The PDK used here is IHP SG13G2 with a modified .lib file: the timing, capacitance and power values were changed, while the .lef, .gds and wire RC files are unchanged. All results below are for the modified .lib, and differ from what the original PDK gives.

`config.mk`:
```
export PLATFORM = ihp-sg13g2
export DESIGN_NAME = rc4_keystream_decrypt
export DESIGN_NICKNAME = d
export VERILOG_FILES = /design/src/rtl/rc4_keystream_decrypt.sv
export SDC_FILE = /design/constraint.sdc
export NUM_CORES = 1
export LEC_CHECK = 0
export BUFFER_PORTS_ARGS = -buffer_cell sg13g2_buf_2
export CAP_MARGIN = 20
export CORE_ASPECT_RATIO = 0.9
export CORE_MARGIN = 20
export CORE_UTILIZATION = 39
export CTS_CLUSTER_SIZE = 7
export DETAILED_ROUTE_END_ITERATION = 7
export HOLD_SLACK_MARGIN = 0.08
export LIB_FILES = /design/modified/sg13g2_stdcell_typ_1p20V_25C.lib
export SLEW_MARGIN = 20
export SYNTH_ARGS = -nofsm -noshare
export SYNTH_HDL_FRONTEND = slang
export SYNTH_SLANG_ARGS = --single-unit
```
`constraint.sdc`:
```
create_clock -name clk -period 2 [get_ports clk]
set_input_delay 0.2 -clock clk [delete_from_list [all_inputs] [get_ports clk]]
set_output_delay 0.2 -clock clk [all_outputs]
set_load 0.01 [all_outputs]
```
`src/rtl/rc4_keystream_decrypt.sv`:
```
`default_nettype none
// =============================================================================
// Module   : rc4_keystream_decrypt
// Brief    : RC4 PRGA stage. Swaps the pre-shuffled S-box in place, XORs the
//            keystream with ROM ciphertext and writes plaintext to RAM.
// Revision : 1.0
// =============================================================================
module rc4_keystream_decrypt #(
  parameter int MSG_LEN = 32,
  parameter int MSG_AW  = 5
) (
  input  logic              clk,
  input  logic              rst_n,
  input  logic              start_i,
  output logic              finish_o,
  output logic              s_mem_sel_o,
  output logic [7:0]        s_addr_o,
  output logic [7:0]        s_data_o,
  output logic              s_wen_o,
  input  logic [7:0]        s_q_i,
  output logic [MSG_AW-1:0] rom_addr_o,
  input  logic [7:0]        rom_q_i,
  output logic [MSG_AW-1:0] ram_addr_o,
  output logic [7:0]        ram_data_o,
  output logic              ram_wen_o
);

  localparam logic [3:0] ST_IDLE    = 4'd0;
  localparam logic [3:0] ST_INC_I   = 4'd1;
  localparam logic [3:0] ST_WAIT_SI = 4'd2;
  localparam logic [3:0] ST_GET_SI  = 4'd3;
  localparam logic [3:0] ST_SET_J   = 4'd4;
  localparam logic [3:0] ST_WAIT_SJ = 4'd5;
  localparam logic [3:0] ST_GET_SJ  = 4'd6;
  localparam logic [3:0] ST_WR_I    = 4'd7;
  localparam logic [3:0] ST_WR_J    = 4'd8;
  localparam logic [3:0] ST_RD_F    = 4'd9;
  localparam logic [3:0] ST_WAIT_F  = 4'd10;
  localparam logic [3:0] ST_GET_F   = 4'd11;
  localparam logic [3:0] ST_WR_OUT  = 4'd12;
  localparam logic [3:0] ST_NEXT    = 4'd13;
  localparam logic [3:0] ST_DONE    = 4'd14;

  localparam logic [MSG_AW-1:0] C_K_LAST = MSG_AW'(MSG_LEN - 1);
  localparam logic [MSG_AW-1:0] C_K_ONE  = MSG_AW'(1);

  logic [3:0]        state_q, state_d;
  logic [7:0]        i_q, i_d, j_q, j_d, si_q, si_d, sj_q, sj_d, f_q, f_d;
  logic [MSG_AW-1:0] k_q, k_d;
  logic              finish_q, finish_d, sel_q, sel_d;
  logic [7:0]        s_addr_q, s_addr_d, s_data_q, s_data_d;
  logic              s_wen_q, s_wen_d;
  logic [MSG_AW-1:0] rom_addr_q, rom_addr_d, ram_addr_q, ram_addr_d;
  logic [7:0]        ram_data_q, ram_data_d;
  logic              ram_wen_q, ram_wen_d;

  always_comb begin
    state_d    = state_q;
    i_d        = i_q;
    j_d        = j_q;
    si_d       = si_q;
    sj_d       = sj_q;
    f_d        = f_q;
    k_d        = k_q;
    finish_d   = finish_q;
    sel_d      = sel_q;
    s_addr_d   = s_addr_q;
    s_data_d   = s_data_q;
    s_wen_d    = s_wen_q;
    rom_addr_d = rom_addr_q;
    ram_addr_d = ram_addr_q;
    ram_data_d = ram_data_q;
    ram_wen_d  = ram_wen_q;
    case (state_q)
      ST_IDLE, ST_DONE: begin
        if (start_i) begin
          i_d      = 8'd0;
          j_d      = 8'd0;
          k_d      = '0;
          finish_d = 1'b0;
          sel_d    = 1'b1;
          state_d  = ST_INC_I;
        end
      end
      ST_INC_I: begin
        i_d      = i_q + 8'd1;
        s_addr_d = i_q + 8'd1;
        state_d  = ST_WAIT_SI;
      end
      ST_WAIT_SI: state_d = ST_GET_SI;
      ST_GET_SI: begin
        si_d    = s_q_i;
        j_d     = j_q + s_q_i;
        state_d = ST_SET_J;
      end
      ST_SET_J: begin
        s_addr_d = j_q;
        state_d  = ST_WAIT_SJ;
      end
      ST_WAIT_SJ: state_d = ST_GET_SJ;
      ST_GET_SJ: begin
        sj_d    = s_q_i;
        state_d = ST_WR_I;
      end
      // When i==j the second write lands on the same address and leaves si there.
      ST_WR_I: begin
        s_addr_d = i_q;
        s_data_d = sj_q;
        s_wen_d  = 1'b1;
        state_d  = ST_WR_J;
      end
      ST_WR_J: begin
        s_addr_d = j_q;
        s_data_d = si_q;
        s_wen_d  = 1'b1;
        state_d  = ST_RD_F;
      end
      ST_RD_F: begin
        s_wen_d    = 1'b0;
        s_addr_d   = si_q + sj_q;
        rom_addr_d = k_q;
        state_d    = ST_WAIT_F;
      end
      ST_WAIT_F: state_d = ST_GET_F;
      ST_GET_F: begin
        f_d     = s_q_i;
        state_d = ST_WR_OUT;
      end
      ST_WR_OUT: begin
        ram_addr_d = k_q;
        ram_data_d = f_q ^ rom_q_i;
        ram_wen_d  = 1'b1;
        state_d    = ST_NEXT;
      end
      ST_NEXT: begin
        ram_wen_d = 1'b0;
        if (k_q == C_K_LAST) begin
          finish_d = 1'b1;
          sel_d    = 1'b0;
          state_d  = ST_DONE;
        end else begin
          k_d     = k_q + C_K_ONE;
          state_d = ST_INC_I;
        end
      end
      default: state_d = ST_IDLE;
    endcase
  end

  always_ff @(posedge clk or negedge rst_n) begin
    if (!rst_n) begin
      state_q    <= ST_IDLE;
      i_q        <= 8'd0;
      j_q        <= 8'd0;
      si_q       <= 8'd0;
      sj_q       <= 8'd0;
      f_q        <= 8'd0;
      k_q        <= '0;
      finish_q   <= 1'b0;
      sel_q      <= 1'b0;
      s_addr_q   <= 8'd0;
      s_data_q   <= 8'd0;
      s_wen_q    <= 1'b0;
      rom_addr_q <= '0;
      ram_addr_q <= '0;
      ram_data_q <= 8'd0;
      ram_wen_q  <= 1'b0;
    end else begin
      state_q    <= state_d;
      i_q        <= i_d;
      j_q        <= j_d;
      si_q       <= si_d;
      sj_q       <= sj_d;
      f_q        <= f_d;
      k_q        <= k_d;
      finish_q   <= finish_d;
      sel_q      <= sel_d;
      s_addr_q   <= s_addr_d;
      s_data_q   <= s_data_d;
      s_wen_q    <= s_wen_d;
      rom_addr_q <= rom_addr_d;
      ram_addr_q <= ram_addr_d;
      ram_data_q <= ram_data_d;
      ram_wen_q  <= ram_wen_d;
    end
  end

  assign finish_o    = finish_q;
  assign s_mem_sel_o = sel_q;
  assign s_addr_o    = s_addr_q;
  assign s_data_o    = s_data_q;
  assign s_wen_o     = s_wen_q;
  assign rom_addr_o  = rom_addr_q;
  assign ram_addr_o  = ram_addr_q;
  assign ram_data_o  = ram_data_q;
  assign ram_wen_o   = ram_wen_q;

endmodule
`default_nettype wire

```
`ihp-sg13g2_excerpts/config.mk`:
```
# From ihp-sg13g2/config.mk (excerpt)
# A value set with ?= is a default, which the design's own settings replace.
export DONT_USE_CELLS += \
sg13g2_lgcp_1 \
sg13g2_sighold \
sg13g2_slgcp_1 \
sg13g2_dfrbp_2
export CORE_MARGIN ?= 17.5
export PLACE_DENSITY ?= 0.65
export MIN_ROUTING_LAYER    ?= Metal2
export MAX_ROUTING_LAYER    ?= Metal5
```
`ihp-sg13g2_excerpts/tech.lef`:
```
# From ihp-sg13g2/lef/sg13g2_tech.lef (excerpt)
LAYER Metal2
  TYPE ROUTING ;
  DIRECTION VERTICAL ;
  PITCH 0.48 ;
  WIDTH 0.20 ;
END Metal2
LAYER Metal3
  TYPE ROUTING ;
  DIRECTION HORIZONTAL ;
  PITCH 0.42 ;
  WIDTH 0.20 ;
END Metal3
LAYER Metal4
  TYPE ROUTING ;
  DIRECTION VERTICAL ;
  PITCH 0.48 ;
  WIDTH 0.20 ;
END Metal4
LAYER Metal5
  TYPE ROUTING ;
  DIRECTION HORIZONTAL ;
  PITCH 0.42 ;
  WIDTH 0.20 ;
END Metal5
# From ihp-sg13g2/lef/sg13g2_stdcell.lef (excerpt)
SITE CoreSite
  CLASS CORE ;
  SIZE 0.48 BY 3.78 ;
END CoreSite
```
`ihp-sg13g2_excerpts/setRC.tcl`:
```
# From ihp-sg13g2/setRC.tcl (excerpt)
# Resistance in kohm and capacitance in pF, per um of wire. Final timing uses extracted values instead.
set_layer_rc -layer Metal2 -resistance 2.53519E-03 -capacitance 1.69121E-04
set_layer_rc -layer Metal3 -resistance 1.54329E-03 -capacitance 1.82832E-04
set_layer_rc -layer Metal4 -resistance 6.31424E-04 -capacitance 1.66454E-04
set_layer_rc -layer Metal5 -resistance 6.84051E-04 -capacitance 8.57431E-05
set_wire_rc -signal -resistance 2.07259E-03 -capacitance 1.73072E-04
set_wire_rc -clock -resistance 2.48603E-03 -capacitance 1.44812E-04
```
`ihp-sg13g2_excerpts/modified/cells.lib`:
```
/* modified .lib (not the original values) */
/* An excerpt, not the whole library; the values are the modified ones that the flow read. Cells:
   for some kinds of gate, the type with the most instances after synthesis (run 1). It also covers
   part of the worst setup path after synthesis (run 1). Some of that path's arcs have their delay
   table, with only the index points near the path's slews and loads. Of an arc's conditions, only
   those that set its delay on the path are kept. Further tables are examples, with their first few
   index points only. Other cells, attributes and tables are omitted. */
/* /design/modified/sg13g2_stdcell_typ_1p20V_25C.lib (modified) */
library (sg13g2_stdcell_typ_1p20V_25C) {
  delay_model : table_lookup;
  capacitive_load_unit (1,pf);
  leakage_power_unit : "1pW";
  time_unit : "1ns";
  voltage_unit : "1V";
  input_threshold_pct_fall : 50;
  input_threshold_pct_rise : 50;
  nom_voltage : 1.2;
  output_threshold_pct_fall : 50;
  output_threshold_pct_rise : 50;
  slew_lower_threshold_pct_fall : 20;
  slew_lower_threshold_pct_rise : 20;
  slew_upper_threshold_pct_fall : 80;
  slew_upper_threshold_pct_rise : 80;
  power_lut_template (POWER_7x7ds1) {
    variable_1 : input_transition_time;
    variable_2 : total_output_net_capacitance;
  }
  lu_table_template (TIMING_DELAY_7x7ds1) {
    variable_1 : input_net_transition;
    variable_2 : total_output_net_capacitance;
  }
  power_lut_template (passive_POWER_7x1ds1) {
    variable_1 : input_transition_time;
  }
  cell (sg13g2_a21oi_1) {
    area : 9.072;
    cell_leakage_power : 88.1473;
    pin (Y) {
      direction : "output";
      function : "!((A1*A2)+B1)";
    }
    pin (A1) {
      direction : "input";
      capacitance : 0.0030742;
    }
    pin (A2) {
      direction : "input";
      capacitance : 0.00311048;
    }
    pin (B1) {
      direction : "input";
      capacitance : 0.00293586;
    }
  }
  cell (sg13g2_a221oi_1) {
    area : 14.5152;
    pin (Y) {
      direction : "output";
      function : "!((A1*A2)+(B1*B2)+C1)";
      timing () {
        related_pin : "B1";
        timing_sense : negative_unate;
        timing_type : combinational;
        when : "(A1 * !A2 * B2 * !C1)";
        cell_rise (TIMING_DELAY_7x7ds1) {
          index_1 ("0.0186, 0.0966");
          index_2 ("0.001, 0.0234");
          values ( \
            "0.0868464, 0.269571", \
            "0.111116, 0.296615" \
          );
        }
      }
    }
    pin (A1) {
      direction : "input";
      capacitance : 0.00302588;
    }
    pin (A2) {
      direction : "input";
      capacitance : 0.00306252;
    }
    pin (B1) {
      direction : "input";
      capacitance : 0.00298302;
    }
    pin (B2) {
      direction : "input";
      capacitance : 0.003081;
    }
    pin (C1) {
      direction : "input";
      capacitance : 0.00291302;
    }
  }
  cell (sg13g2_and2_1) {
    area : 9.072;
    cell_leakage_power : 127.977;
    pin (X) {
      direction : "output";
      function : "(A*B)";
      timing () {
        related_pin : "B";
        timing_sense : positive_unate;
        timing_type : combinational;
        cell_fall (TIMING_DELAY_7x7ds1) {
          index_1 ("0.0186, 0.0966, 0.174");
          index_2 ("0.001, 0.0234");
          values ( \
            "0.053457, 0.10263", \
            "0.0847083, 0.134865", \
            "0.10515, 0.156479" \
          );
        }
      }
    }
    pin (A) {
      direction : "input";
      capacitance : 0.00175437;
    }
    pin (B) {
      direction : "input";
      capacitance : 0.00174992;
    }
  }
  cell (sg13g2_buf_1) {
    area : 7.2576;
    cell_leakage_power : 94.8726;
    pin (X) {
      direction : "output";
      function : "A";
    }
    pin (A) {
      direction : "input";
      capacitance : 0.00215022;
    }
  }
  cell (sg13g2_buf_4) {
    area : 14.5152;
    pin (X) {
      direction : "output";
      function : "A";
      timing () {
        related_pin : "A";
        timing_sense : positive_unate;
        timing_type : combinational;
        cell_fall (TIMING_DELAY_7x7ds1) {
          index_1 ("0.0186, 0.0966");
          index_2 ("0.001, 0.0936");
          values ( \
            "0.0543268, 0.110182", \
            "0.0868652, 0.143598" \
          );
        }
      }
    }
    pin (A) {
      direction : "input";
      capacitance : 0.00351704;
    }
  }
  cell (sg13g2_buf_8) {
    area : 23.5872;
    pin (X) {
      direction : "output";
      function : "A";
      timing () {
        related_pin : "A";
        timing_sense : positive_unate;
        timing_type : combinational;
        cell_fall (TIMING_DELAY_7x7ds1) {
          index_1 ("0.0186, 0.0966, 0.174");
          index_2 ("0.001, 0.1872, 0.312");
          values ( \
            "0.0548455, 0.111868, 0.142943", \
            "0.0871723, 0.145247, 0.176374", \
            "0.108695, 0.168653, 0.199793" \
          );
        }
      }
    }
    pin (A) {
      direction : "input";
      capacitance : 0.00813749;
    }
  }
  cell (sg13g2_dfrbpq_1) {
    area : 48.9888;
    cell_leakage_power : 275.679;
    pin (Q) {
      direction : "output";
      function : "IQ";
      timing () {
        related_pin : "CLK";
        timing_sense : non_unate;
        timing_type : rising_edge;
        cell_rise (TIMING_DELAY_7x7ds1) {
          index_1 ("0.0186, 0.0966, 0.174");
          index_2 ("0.001, 0.0234, 0.039");
          values ( \
            "0.0875347, 0.124071, 0.148328", \
            "0.108574, 0.145433, 0.169755", \
            "0.122949, 0.15974, 0.184056" \
          );
        }
      }
    }
    pin (CLK) {
      direction : "input";
      capacitance : 0.00282507;
      internal_power () {
        rise_power (passive_POWER_7x1ds1) {
          index_1 ("0.0186, 0.0966, 0.174");
          values ( \
            "0.0079537, 0.00767556, 0.00769457" \
          );
        }
      }
    }
    pin (D) {
      direction : "input";
      capacitance : 0.00144801;
    }
    pin (RESET_B) {
      direction : "input";
      capacitance : 0.00518839;
    }
    ff (IQ,IQN) {
      clear : "RESET_B'";
      clocked_on : "CLK";
      next_state : "D";
    }
  }
  cell (sg13g2_inv_1) {
    area : 5.4432;
    cell_leakage_power : 59.853;
    pin (Y) {
      direction : "output";
      function : "!(A)";
      timing () {
        related_pin : "A";
        timing_sense : negative_unate;
        timing_type : combinational;
        cell_rise (TIMING_DELAY_7x7ds1) {
          index_1 ("0.0186, 0.0966");
          index_2 ("0.001, 0.0234");
          values ( \
            "0.010488, 0.0432974", \
            "0.020315, 0.0649633" \
          );
        }
      }
    }
    pin (A) {
      direction : "input";
      capacitance : 0.00252336;
    }
  }
  cell (sg13g2_mux2_1) {
    area : 18.144;
    cell_leakage_power : 128.096;
    pin (X) {
      direction : "output";
      function : "(!S*A0)+(S*A1)";
      timing () {
        related_pin : "A0";
        timing_sense : positive_unate;
        timing_type : combinational;
        cell_rise (TIMING_DELAY_7x7ds1) {
          index_1 ("0.0186, 0.0966, 0.174");
          index_2 ("0.001, 0.0234");
          values ( \
            "0.0388812, 0.0736365", \
            "0.056359, 0.091278", \
            "0.0682525, 0.103611" \
          );
        }
      }
      internal_power () {
        related_pin : "S";
        rise_power (POWER_7x7ds1) {
          index_1 ("0.0186, 0.0966, 0.174");
          index_2 ("0.001, 0.0234, 0.039");
          values ( \
            "0.00753372, 0.00784962, 0.00787244", \
            "0.00745791, 0.00775779, 0.00780626", \
            "0.00743201, 0.00767313, 0.00772425" \
          );
        }
      }
    }
    pin (A0) {
      direction : "input";
      capacitance : 0.00266933;
    }
    pin (A1) {
      direction : "input";
      capacitance : 0.00276923;
    }
    pin (S) {
      direction : "input";
      capacitance : 0.0048483;
    }
  }
  cell (sg13g2_nand2_1) {
    area : 7.2576;
    cell_leakage_power : 67.4338;
    pin (Y) {
      direction : "output";
      function : "!(A*B)";
    }
    pin (A) {
      direction : "input";
      capacitance : 0.00204901;
    }
    pin (B) {
      direction : "input";
      capacitance : 0.00211447;
    }
  }
  cell (sg13g2_nand3_1) {
    area : 9.072;
    pin (Y) {
      direction : "output";
      function : "!(A*B*C)";
      timing () {
        related_pin : "B";
        timing_sense : negative_unate;
        timing_type : combinational;
        cell_fall (TIMING_DELAY_7x7ds1) {
          index_1 ("0.0966, 0.174");
          index_2 ("0.001, 0.0234");
          values ( \
            "0.0610617, 0.17176", \
            "0.0742564, 0.19605" \
          );
        }
      }
    }
    pin (A) {
      direction : "input";
      capacitance : 0.00204464;
    }
    pin (B) {
      direction : "input";
      capacitance : 0.00213674;
    }
    pin (C) {
      direction : "input";
      capacitance : 0.00211521;
    }
  }
  cell (sg13g2_nor2_1) {
    area : 7.2576;
    cell_leakage_power : 57.2172;
    pin (Y) {
      direction : "output";
      function : "!(A+B)";
      timing () {
        related_pin : "A";
        timing_sense : negative_unate;
        timing_type : combinational;
        cell_fall (TIMING_DELAY_7x7ds1) {
          index_1 ("0.0966, 0.174");
          index_2 ("0.001, 0.0234");
          values ( \
            "0.0360057, 0.0862729", \
            "0.046559, 0.111051" \
          );
        }
      }
    }
    pin (A) {
      direction : "input";
      capacitance : 0.00240214;
    }
    pin (B) {
      direction : "input";
      capacitance : 0.00230606;
    }
  }
  cell (sg13g2_o21ai_1) {
    area : 9.072;
    cell_leakage_power : 89.9144;
    pin (Y) {
      direction : "output";
      function : "!((A1+A2)*B1)";
      timing () {
        related_pin : "A1";
        timing_sense : negative_unate;
        timing_type : combinational;
        cell_rise (TIMING_DELAY_7x7ds1) {
          index_1 ("0.0186, 0.0966");
          index_2 ("0.001, 0.0234");
          values ( \
            "0.062831, 0.210209", \
            "0.0896274, 0.24067" \
          );
        }
      }
      internal_power () {
        related_pin : "B1";
        rise_power (POWER_7x7ds1) {
          index_1 ("0.0186, 0.0966");
          index_2 ("0.001, 0.0234");
          values ( \
            "0.00186423, 0.00242956", \
            "0.00169541, 0.00216974" \
          );
        }
      }
    }
    pin (A1) {
      direction : "input";
      capacitance : 0.00300068;
    }
    pin (A2) {
      direction : "input";
      capacitance : 0.00297313;
    }
    pin (B1) {
      direction : "input";
      capacitance : 0.00285657;
    }
  }
  cell (sg13g2_or2_1) {
    area : 9.072;
    cell_leakage_power : 86.1713;
    pin (X) {
      direction : "output";
      function : "(A+B)";
      timing () {
        related_pin : "A";
        timing_sense : positive_unate;
        timing_type : combinational;
        cell_rise (TIMING_DELAY_7x7ds1) {
          index_1 ("0.0186, 0.0966, 0.174");
          index_2 ("0.001, 0.0234, 0.039");
          values ( \
            "0.0462207, 0.10032, 0.135935", \
            "0.0766949, 0.131223, 0.166881", \
            "0.0963475, 0.151588, 0.187213" \
          );
        }
      }
    }
    pin (A) {
      direction : "input";
      capacitance : 0.00219719;
    }
    pin (B) {
      direction : "input";
      capacitance : 0.00204444;
    }
  }
  cell (sg13g2_xnor2_1) {
    area : 14.5152;
    cell_leakage_power : 200.61;
    pin (Y) {
      direction : "output";
      function : "!(A^B)";
      timing () {
        related_pin : "B";
        timing_sense : positive_unate;
        timing_type : combinational;
        when : "A";
        cell_fall (TIMING_DELAY_7x7ds1) {
          index_1 ("0.0186, 0.0966");
          index_2 ("0.001, 0.0234");
          values ( \
            "0.0654653, 0.148503", \
            "0.0946018, 0.179835" \
          );
        }
      }
    }
    pin (A) {
      direction : "input";
      capacitance : 0.00550935;
    }
    pin (B) {
      direction : "input";
      capacitance : 0.00498654;
    }
  }
}
```
# results with the modified .lib
# After elaboration in Yosys (flattened, before gate mapping)
# Cells that the tools add are included.
# word_totals
ff_bits	87
inputBits	19
out_inout_bits	38
wordCells	73
# op_classes
add_sub_neg	4
eq_ne	18
mux	19
n_bitwise	1
reduce_logical	15
# ops
op	count
one-hot mux 4 bit (14 select lines)	1
one-hot mux 8 bit (2 select lines)	3
one-hot mux 8 bit (4 select lines)	1
equality test 4 bit (second input constant)	7
adder 8 bit	2
equality test 4 x 3 -> 1 bit (second input constant)	4
nonzero test 2 bit	6
2-to-1 mux 5 bit	2
one-hot mux 5 bit (2 select lines)	1
adder 8 x 1 -> 8 bit (second input constant)	1
equality test 4 x 2 -> 1 bit (second input constant)	2
2-to-1 mux 4 bit	2
2-to-1 mux 8 bit	1
one-hot mux 1 bit (2 select lines)	4
XOR 8 bit	1
inequality test 2 bit (second input constant)	3
AND reduction 3 bit	2
OR reduction 2 bit	3
adder 5 x 1 -> 5 bit (second input constant)	1
equality test 5 bit (second input constant)	1
equality test 4 x 1 -> 1 bit (second input constant)	1
logical NOT 4 bit	1
2-to-1 mux 1 bit	4
AND reduction 2 bit	2
nonzero test 4 bit	1

# Depth between registers and ports, before layout
# Gate-level depths: netlist (run 1).
# depth
word_depth	4
depth_mapped	10
ltp_nobuf	8

# Least setup slack after synthesis (run 1)
# No wires, ideal clock.
# synth_timing
path_kind	input port to flip-flop
start	input s_q_i[0]
end	register j_q[6]
setup_ns	0.066
arrival_time_ns	1.089
setup_slack_ns	0.845
cell_stages	10
n_path_buf	2
path_cell_list	buf_8 > and2_1 > buf_4 > a221oi_1 > nand3_1 > a221oi_1 > nor2_1 > xnor2_1 > a21o_1 > a21o_1
# synth_between
elab_chain_cells	2
# synth_lines
element	line	source
start: declaration	20	input logic [7:0] s_q_i,
adder 8 bit	93	j_d = j_q + s_q_i;
one-hot mux 8 bit (2 select lines)	74	case (state_q)
end signal: assignment	171	j_q <= j_d;
end: declaration	48	logic [7:0] i_q, i_d, j_q, j_d, si_q, si_d, sj_q, sj_d, f_q, f_d;
# No other way between the ends.
# A chain may end at the register's enable or synchronous reset.

# Final worst setup path (run 1)
# layout_timing
start	input s_q_i[1]
end	register j_q[6]
# Same word-level chain as after synthesis.

# Use of the excerpt's cells after synthesis (run 1)
# synth_cell_usage
cell_type	count	area_um2
dfrbpq_1	87	4262.0
o21ai_1	69	626.0
nand2_1	46	333.8
nor2_1	31	225.0
mux2_1	30	544.3
buf_1	28	203.2
inv_1	27	147.0
xnor2_1	25	362.9
a21oi_1	22	199.6
and2_1	21	190.5
nand3_1	14	127.0
or2_1	11	99.8
a221oi_1	10	145.2
buf_8	4	94.3
buf_4	2	29.0
other types (15)	80	890.3
total	507	8480.0

# Slew, load and delay along the worst setup path after synthesis (run 1)
# No wires, ideal clock.
# synth_path_start
path_kind	input port to flip-flop
input_arrival_ns	0.2000
# synth_arcs
cell_type	arc	edge_in_out	input_transition_ns	output_load_pF	cell_delay_ns	out_arrival_ns
buf_8	A->X	fall->fall	0.0000	0.0177	0.0522	0.2522
and2_1	B->X	fall->fall	0.0188	0.0034	0.0588	0.3110
buf_4	A->X	fall->fall	0.0193	0.0128	0.0617	0.3727
a221oi_1	B1->Y	fall->rise	0.0218	0.0058	0.1267	0.4994
nand3_1	B->Y	rise->fall	0.1282	0.0050	0.0873	0.5867
a221oi_1	B2->Y	fall->rise	0.0600	0.0078	0.1674	0.7541
nor2_1	A->Y	rise->fall	0.1525	0.0050	0.0544	0.8084
xnor2_1	B->Y	fall->fall	0.0357	0.0052	0.0874	0.8958
a21o_1	A1->X	fall->fall	0.0474	0.0028	0.0985	0.9943
a21o_1	A2->X	fall->fall	0.0246	0.0015	0.0949	1.0892
# synth_path_end
arrival_time_ns	1.0892
required_ns	1.9338
setup_slack_ns	0.8446

# results with the modified .lib
==> key figures, run 1 <==
Outcome
  – Status: complete, but fails checks
  – Violated checks: fanout limit

Cells and area
  – Non-filler cells, final: 579
  – Fraction of layout cells with a size suffix above 1: 13.3%
  – Area grow syn2layout: 13.5%
  – Fill cells: 1267
  – Nets@finish: 591
  – Most common cell after layout, fill and taps aside: dfrbpq_1
  – ANT cells: 0
  – Most frequent cells in the layout: dfrbpq_1, o21ai_1, buf_2

Pwr
  – Cell leakage power: 744 nW
  – Power per Cell Area: 423 nW/um^2
  – Maximum VDD drop: 9.07 mV

Worst setup path
  – Crit Path Class: input port to flip-flop
  – Worst R2R End: j_q[6]
  – Worst r2r path cells: 8
  – Worst Path Required: 2.18 ns
  – Worst R2R Start: j_q[0]
  – CP arrival: 1.59 ns
  – Worst R2R Setup Slack: 0.85 ns
  – Startpoint Class: input port
  – CP startpoint: s_q_i[1]
  – Crit path capture: j_q[6]
  – Max FO, Critical Path: 8
  – CP Capture Type: flip-flop

Clocking
  – CTS Buf Count: 17
  – Clock-pin slew on the worst setup and hold paths: 0.02 ns
  – Clock buffer depth: 2
  – Clock root buffer: buf_8
  – # H-tree levels: 4
  – CTS tree: built
  – Clk sinks: 87
  – Clock latency on the worst-skew pair: 0.25 ns
  – Resized cells post-CTS: 0

Run
  – MaxCap Viol Count: 0

Routing
  – Wire length on Metal3: 7520 um
  – Vias/cell: 6.34
  – Violation count after the first detailed-route iteration: 134
  – Metal2 Routed Length: 8220 um
  – Number of vias in the routed layout: 3668
  – Routed len/inst: 27.5 um
  – DRT antenna net count: 0
  – Routed wl Metal4: 178 um
  – DRC viols: 0
  – DR pass1 iterations: 4
  – Drt total wl: 15900 um

Timing
  – Maximum clock frequency: 710 MHz
  – Period utilization: 70.4%
  – Slew @ Worst Pin: 0.337 ns
  – Setup Total Neg Slack: 0 ns
  – Max-fanout violation count: 1
  – Tmin final: 1.41 ns
  – Fin. max-slew vios: 0
  – RSZ-0062 raised after global routing: no
  – Worst clock skew: 0.00402 ns
  – Setup violators final: 0
  – Worst rel slew slack: 86.6%
  – Final hold viol count: 0

Synth
  – Compound-gate portion of the synthesized area: 14.5%
  – Synth warn: 1
  – XOR/XNOR share of the synthesized area: 5.48%
  – Top_reg_cell synth: dfrbpq_1
  – Net count after synthesis: 526
  – Avg Cell Area, Syn: 16.7 sq um
  – Share of the yosys chip area belonging to registers: 50.3%
  – Post-synthesis mux area share: 6.65%
  – Main combinational cell family by area after synthesis: simple AND/OR/NAND/NOR gates
  – Syn Inst Count: 507
  – Simple-Gate Fraction of Synth Area: 16.5%
  – Library cells used by synthesis: 30
  – Syn Std Cell Area: 8480 sq um
  – Seq cells post-synth: 87

GRT
  – Initial antenna violation count: 0
  – Pin count of the biggest net entering global routing: 17
  – GR Overflow Total: 0
  – GRT Resource Usage Total: 6.32%
  – Vias in the first global route: 3777
  – First-pass GRT wire length: 25000 um

Die
  – Vert. Die Dim: 180 um
  – Initial Util: 40.2%
  – Core area: 21100 sq um
  – Row count: 36
  – Tap cell count: 0
  – Die area: 35200 sq um
  – Die Width: 195 um
  – I/O pins: 57

Placement
  – Routability Congestion: 0.510
  – Placed cells: 552
  – I/O Buffers: 56
  – DP HPWL: 12500 um

Min path
  – HP Class: input port to async pin
==> final cells by class <==
cell class	count	area [sq um]	share of cell area (%)
clock buffer	17	749	7.78
clock inverter	9	49.0	0.509
multi-input combinational	349	3650	38.0
sequential	87	4260	44.3
inverter	27	147	1.53
timing repair buffer	90	766	7.95
==> worst max-delay path: stages <==
cell and delay, ns:
dlygate4sd3_1 0.31, buf_2 0.07, buf_1 0.12, and3_1 0.10, a221oi_1 0.11, nand3_1 0.11
a221oi_1 0.20, nor2_1 0.06, xnor2_1 0.10, a21o_1 0.11, a21o_1 0.11
==> worst min-delay path by stage <==
stage | start | cells after the start | to | slack [ns]
floorplan | f_q[0] | 1 | f_q[0] | 0.16
global placement | ram_addr_o[3] | 1 | ram_addr_o[3] | 0.16
detailed placement | ram_addr_o[0] | 1 | ram_addr_o[0] | 0.16
CTS | s_q_i[0] | 2 | f_q[0] | 0.09
global route | s_q_i[6] | 2 | f_q[6] | 0.09
finish | rst_n | 1 | k_q[4] | 0.11
==> cells in the mapped netlist, drive strengths merged (2+ instances only) <==
| cell type | count | area (sq um) |
|---|---|---|
| a21o | 7 | 88.9 |
| a21oi | 23 | 214 |
| a221oi | 10 | 145 |
| a22oi | 14 | 152 |
| and2 | 21 | 191 |
| and3 | 3 | 38.1 |
| buf | 44 | 417 |
| dfrbpq | 87 | 4260 |
| inv | 27 | 147 |
| mux2 | 31 | 564 |
| nand2 | 46 | 334 |
| nand2b | 8 | 72.6 |
| nand3 | 14 | 127 |
| nand3b | 2 | 25.4 |
| nand4 | 8 | 87.1 |
| nor2 | 31 | 225 |
| nor3 | 13 | 125 |
| o21ai | 69 | 626 |
| or2 | 11 | 99.8 |
| or3 | 4 | 50.8 |
| xnor2 | 25 | 363 |
| xor2 | 7 | 102 |
==> kinds of logic (layout without fill, tap and decap cells) <==
logic type	count (synthesis)	after routing
AO/OA/AOI/OAI	123	123
multiplexers	31	31
flip-flops	87	87
AND/OR/NAND/NOR	163	163
buffers and inverters	71	143
XOR/XNOR	32	32
==> metrics by stage <==
step	power [mW]	hold WS, ns	setup WS, ns	util, %	instance area, sq um
after floorplan	2.08	0.161	0.845	-	8480
after global placement	2.22	0.161	0.740	41.8	8810
after detailed placement	2.24	0.162	0.682	41.8	8810
after CTS	4.10	0.0930	0.614	45.6	9630
after global routing	4.22	0.0871	0.497	45.6	9630
final	4.08	0.105	0.592	45.6	9630
==> layer usage <==
metal	GRT usage [%]	up-vias	share of wire, %
Metal3	10.7	52	47
Metal5	0	-	0.038
Metal1	-	1939	-
Metal2	15.1	1675	52
Metal4	0	2	1.1
==> registers in the layout, indices dropped and copies added, names as in the netlist <==
signal,count
s_wen_o,1
ram_wen_o,1
k_q,5
s_addr_o,8
ram_data_o,8
si_q,8
ram_addr_o,5
state_q,4
f_q,8
s_data_o,8
s_mem_sel_o,1
rom_addr_o,5
sj_q,8
i_q,8
finish_o,1
j_q,8
==> report_power, final <==
part	internal, mW	switching, mW	total (mW)
logic	0.171	0.186	0.357
registers	1.77	0.102	1.87
clock network	1.31	0.546	1.85
total	3.24	0.833	4.08
==> what timing repair did <==
| item | CTS | global route |
|---|---|---|
| setup buffers | 0 | 0 |
| hold endpoints to repair | 1 | 0 |
| hold buffers | 1 | 0 |
Power figures use the tool's default switching activity.
==> run 2: changes to the inputs <==
Clock period 2 ns to 1.4 ns, I/O delays scaled along.
# results with the modified .lib
==> key figures, run 2 (synthesized netlist as in run 1, its figures left out) <==
GRT
  – Vias in the first global route: 3925
  – Pin count of the biggest net entering global routing: 17
  – Initial antenna violation count: 0
  – First-pass GRT wire length: 26000 um
  – GRT Resource Usage Total: 6.55%
  – GR Overflow Total: 0

Worst setup path
  – CP Capture Type: flip-flop
  – Worst Path Required: 1.58 ns
  – Max FO, Critical Path: 8
  – Worst R2R Start: j_q[0]
  – Worst r2r path cells: 8
  – CP startpoint: s_q_i[0]
  – Worst R2R End: j_q[6]
  – Crit-path cells: dlygate4sd3_1 > buf_2 > and2_1 > a221oi_1 > nand3_1 > a221oi_1 > nor2_1 > xnor2_1 > a21o_1 > a21o_1
  – Slowest cell on crit path: dlygate4sd3_1
  – CP arrival: 1.49 ns
  – Startpoint Class: input port
  – Crit path capture: j_q[6]
  – CP max stage delay: 0.31 ns
  – Crit Path Class: input port to flip-flop
  – Worst R2R Setup Slack: 0.27 ns

Routing
  – DRC viols: 0
  – DR pass1 iterations: 4
  – Violation count after the first detailed-route iteration: 124
  – Number of vias in the routed layout: 3799
  – DRT antenna net count: 0
  – Drt total wl: 16500 um
  – Routed len/inst: 27.5 um
  – Vias/cell: 6.32

Timing
  – Slew @ Worst Pin: 0.361 ns
  – Fin. max-slew vios: 0
  – Final hold viol count: 0
  – Fin Hold WS: 0.0887 ns
  – Worst rel slew slack: 85.6%
  – RSZ-0062 raised after global routing: no
  – Slack of the critical path: 0.0968 ns
  – Worst clock skew: 0.0107 ns
  – Tmin final: 1.30 ns
  – Setup violators final: 0
  – Period utilization: 93.1%
  – Setup Total Neg Slack: 0 ns
  – Maximum clock frequency: 767 MHz
  – Max-fanout violation count: 1

Cells and area
  – Multi-input logic area: 3650 sq um
  – Fill cells: 1253
  – Fraction of layout cells with a size suffix above 1: 13.0%
  – Nets@finish: 613
  – FF+latch area: 4260 sq um
  – Most common cell after layout, fill and taps aside: dfrbpq_1
  – Most frequent cells in the layout: dfrbpq_1, o21ai_1, buf_2
  – Area grow syn2layout: 17.0%
  – ANT cells: 0

Placement
  – Routability Congestion: 0.509
  – DP HPWL: 12800 um
  – Post-placement setup slack: 0.168 ns
  – I/O Buffers: 56

Die
  – Initial Util: 40.2%
  – Vert. Die Dim: 180 um
  – Tap cell count: 0
  – I/O pins: 57
  – Core area: 21100 sq um
  – Row count: 36
  – Die area: 35200 sq um
  – Die Width: 195 um

Clocking
  – Clk sinks: 87
  – Resized cells post-CTS: 0
  – Clock buffer depth: 2
  – CTS tree: built
  – # H-tree levels: 4
  – Clock root buffer: buf_8
  – CTS Buf Count: 17
  – Post-CTS Setup Repair Bufs: 0
  – Clock-pin slew on the worst setup and hold paths: 0.02 ns
  – Clock latency on the worst-skew pair: 0.25 ns

Pwr
  – Final Power: 5.84 mW
  – Maximum VDD drop: 6.47 mV
  – Power per Cell Area: 589 nW/um^2
  – Cell leakage power: 729 nW

Outcome
  – Status: complete, but fails checks
  – Violated checks: fanout limit

Run
  – MaxCap Viol Count: 0

Min path
  – HP Class: input port to flip-flop
-- run 2: changes by cell type in the layout (fill, tap and decap cells not counted), sizes merged --
cell,before,now
buf,106,113
dlygate4sd3,1,16
-- run 2: metal layers --
layer | vias up | GRT usage (%) | wire, um
Metal5 | - | 0 | 0
Metal4 | 0 | 0.158 | 556
Metal3 | 74 | 10.7 | 7580
Metal2 | 1742 | 16.1 | 8360
Metal1 | 1983 | - | -
-- run 2: worst min-delay path by stage --
stage / startpoint / to / slack (ns) / depth (start not counted)
6_report: rom_q_i[2] / ram_data_o[2] / 0.09 / 3
3_5_place_dp: ram_addr_o[0] / ram_addr_o[0] / 0.16 / 1
5_1_grt: rom_q_i[2] / ram_data_o[2] / 0.1 / 3
2_1_floorplan: f_q[0] / f_q[0] / 0.16 / 1
4_1_cts: rom_q_i[2] / ram_data_o[2] / 0.08 / 3
3_3_place_gp: rom_addr_o[1] / rom_addr_o[1] / 0.16 / 1
-- run 2: per-stage QoR --
stage / area [sq um] / std cells / util (%)
6_report: 9920 / 601 / 47.0
2_1_floorplan: 8480 / 507 / -
4_1_cts: 9920 / 601 / 47.0
5_1_grt: 9920 / 601 / 47.0
3_3_place_gp: 8870 / 559 / 42.0
3_5_place_dp: 8870 / 559 / 42.0
-- run 2: timing repair --
| action | CTS | global route |
|---|---|---|
| hold endpoints to repair | 32 | 0 |
| endpoints found under the setup margin | 0 | 1 |
| hold buffers | 16 | 0 |
-- run 2: cell type report --
type	instances	share of cell area (%)
inverters	27	1.48
multi-input cells	349	36.8
repair buffers	112	10.7
clock inverters	9	0.494
flip-flops and latches	87	42.9
clock buffers	17	7.55
-- run 2: where the power goes --
| group | switching [mW] | internal (mW) |
|---|---|---|
| registers | 0.139 | 2.52 |
| logic | 0.271 | 0.270 |
| clock network | 0.772 | 1.87 |
-- run 2: worst max-delay path: cells and delay by family --
| kind | cells | cell delay (ns) |
|---|---|---|
| buffers and inverters | 2 | 0.40 |
| and+or+nand+nor | 3 | 0.27 |
| xor gates and xnor gates | 1 | 0.10 |
| AOI/OAI and AO/OA | 4 | 0.56 |
==> run 3: changes to the inputs <==
Clock period 1.4 ns to 1.5 ns, I/O delays scaled along.
# results with the modified .lib
==> key figures, run 3 (synthesized netlist as in run 1, its figures left out) <==
Worst setup path
  – Startpoint Class: input port
  – Worst Path Required: 1.68 ns
  – CP arrival: 1.47 ns
  – Worst R2R Start: j_q[0]
  – Worst R2R End: j_q[6]
  – Max FO, Critical Path: 8
  – Worst r2r path cells: 8
  – Crit Path Class: input port to flip-flop
  – CP Capture Type: flip-flop
  – Worst R2R Setup Slack: 0.40 ns

Min path
  – Hold path endpoint: ram_data_o[7]
  – HP Class: input port to flip-flop
  – Hold Path Depth: 3
  – Hold Startpoint: rom_q_i[7]

Placement
  – I/O Buffers: 56
  – DP HPWL: 12700 um
  – Post-placement setup slack: 0.298 ns
  – Placed cells: 555
  – Routability Congestion: 0.509
  – DP Area: 8840 sq um

Timing
  – Setup violators final: 0
  – Tmin final: 1.29 ns
  – Period utilization: 86.0%
  – Max-fanout violation count: 1
  – Fin. max-slew vios: 0
  – Final hold viol count: 0
  – Fin Hold WS: 0.0913 ns
  – RSZ-0062 raised after global routing: no
  – Slack of the critical path: 0.210 ns
  – Worst clock skew: 0.00340 ns
  – Slew @ Worst Pin: 0.360 ns
  – Maximum clock frequency: 775 MHz
  – Setup Total Neg Slack: 0 ns
  – Worst rel slew slack: 85.6%

Cells and area
  – Fill cells: 1238
  – FF+latch area: 4260 sq um
  – Most common cell after layout, fill and taps aside: dfrbpq_1
  – Design area: 9850 sq um
  – Nets@finish: 606
  – Fraction of layout cells with a size suffix above 1: 13.0%
  – ANT cells: 0
  – Most frequent cells in the layout: dfrbpq_1, o21ai_1, buf_2
  – Multi-input logic area: 3650 sq um
  – Final Util: 46.7%
  – Area grow syn2layout: 16.2%
  – Non-filler cells, final: 594

GRT
  – GR Overflow Total: 0
  – First-pass GRT wire length: 25700 um
  – Pin count of the biggest net entering global routing: 17
  – Vias in the first global route: 3938
  – Initial antenna violation count: 0
  – GRT Resource Usage Total: 6.41%

Routing
  – Violation count after the first detailed-route iteration: 158
  – Routed len/inst: 27.2 um
  – DRC viols: 0
  – Vias/cell: 6.37
  – Number of vias in the routed layout: 3782
  – Routed wl Metal4: 463 um
  – DR pass1 iterations: 4
  – Wire length on Metal3: 7490 um
  – DRT antenna net count: 0
  – Drt total wl: 16100 um
  – Metal2 Routed Length: 8170 um

Die
  – Die area: 35200 sq um
  – I/O pins: 57
  – Row count: 36
  – Tap cell count: 0
  – Vert. Die Dim: 180 um
  – Die Width: 195 um
  – Initial Util: 40.2%
  – Core area: 21100 sq um

Pwr
  – Maximum VDD drop: 20.8 mV
  – Cell leakage power: 737 nW
  – Clock network power share: 45.2%
  – Internal power: 4.34 mW
  – Switching Share: 20.1%
  – Seq pwr share: 45.7%
  – Power per Cell Area: 552 nW/um^2
  – Final Power: 5.43 mW
  – Gate power share: 9.2%
  – Sw Pwr: 1.09 mW

Clocking
  – Clock latency on the worst-skew pair: 0.24 ns
  – Clock-pin slew on the worst setup and hold paths: 0.02 ns
  – Clk sinks: 87
  – Resized cells post-CTS: 0
  – # H-tree levels: 4
  – Hold-fix buffers, CTS: 13
  – CTS Buf Count: 17
  – CTS tree: built
  – Post-CTS Setup Repair Bufs: 0
  – Clock buffer depth: 2
  – Clock root buffer: buf_8

Outcome
  – Violated checks: fanout limit
  – Status: complete, but fails checks

Run
  – MaxCap Viol Count: 0
==> run 3: area by class of cell <==
class / instances / area share [%]
Clock buffer: 17 / 7.61
Clock inverter: 9 / 0.497
Inverter: 27 / 1.49
Timing Repair Buffer: 105 / 10.0
Multi-Input combinational cell: 349 / 37.1
Sequential cell: 87 / 43.3
==> run 3: power by group through the flow <==
stage | Combinational, mW | Sequential, mW | Clock (mW)
3_5_place_dp | 0.478 | 2.50 | 0
4_1_cts | 0.503 | 2.49 | 2.49
6_report | 0.497 | 2.48 | 2.46
2_1_floorplan | 0.337 | 2.44 | 0
3_3_place_gp | 0.467 | 2.49 | 0
5_1_grt | 0.556 | 2.51 | 2.58
==> run 3: worst max path at each step <==
| stage | from | endpoint | slack [ns] | cells past startpoint |
|---|---|---|---|---|
| 5_1_grt | s_q_i[0] | j_q[6] | 0.10 | 10 |
| 6_report | s_q_i[0] | j_q[6] | 0.21 | 10 |
| 3_3_place_gp | s_q_i[0] | j_q[6] | 0.33 | 9 |
| 2_1_floorplan | s_q_i[0] | j_q[6] | 0.39 | 10 |
| 3_5_place_dp | s_q_i[0] | j_q[6] | 0.30 | 9 |
| 4_1_cts | s_q_i[0] | j_q[6] | 0.22 | 10 |
==> run 3: layer usage <==
metal,track usage (%),share of wire (%)
Metal2,15.3,51
Metal5,0,0.13
Metal4,0,2.9
Metal3,10.9,46
==> run 3: worst max-delay path, cell delays in order <==
cell and delay (ns):
dlygate4sd3_1 0.31, buf_2 0.09, and2_1 0.10, a221oi_1 0.15, nand3_1 0.10, a221oi_1 0.19, nor2_1 0.06, xnor2_1 0.09
a21o_1 0.11, a21o_1 0.10
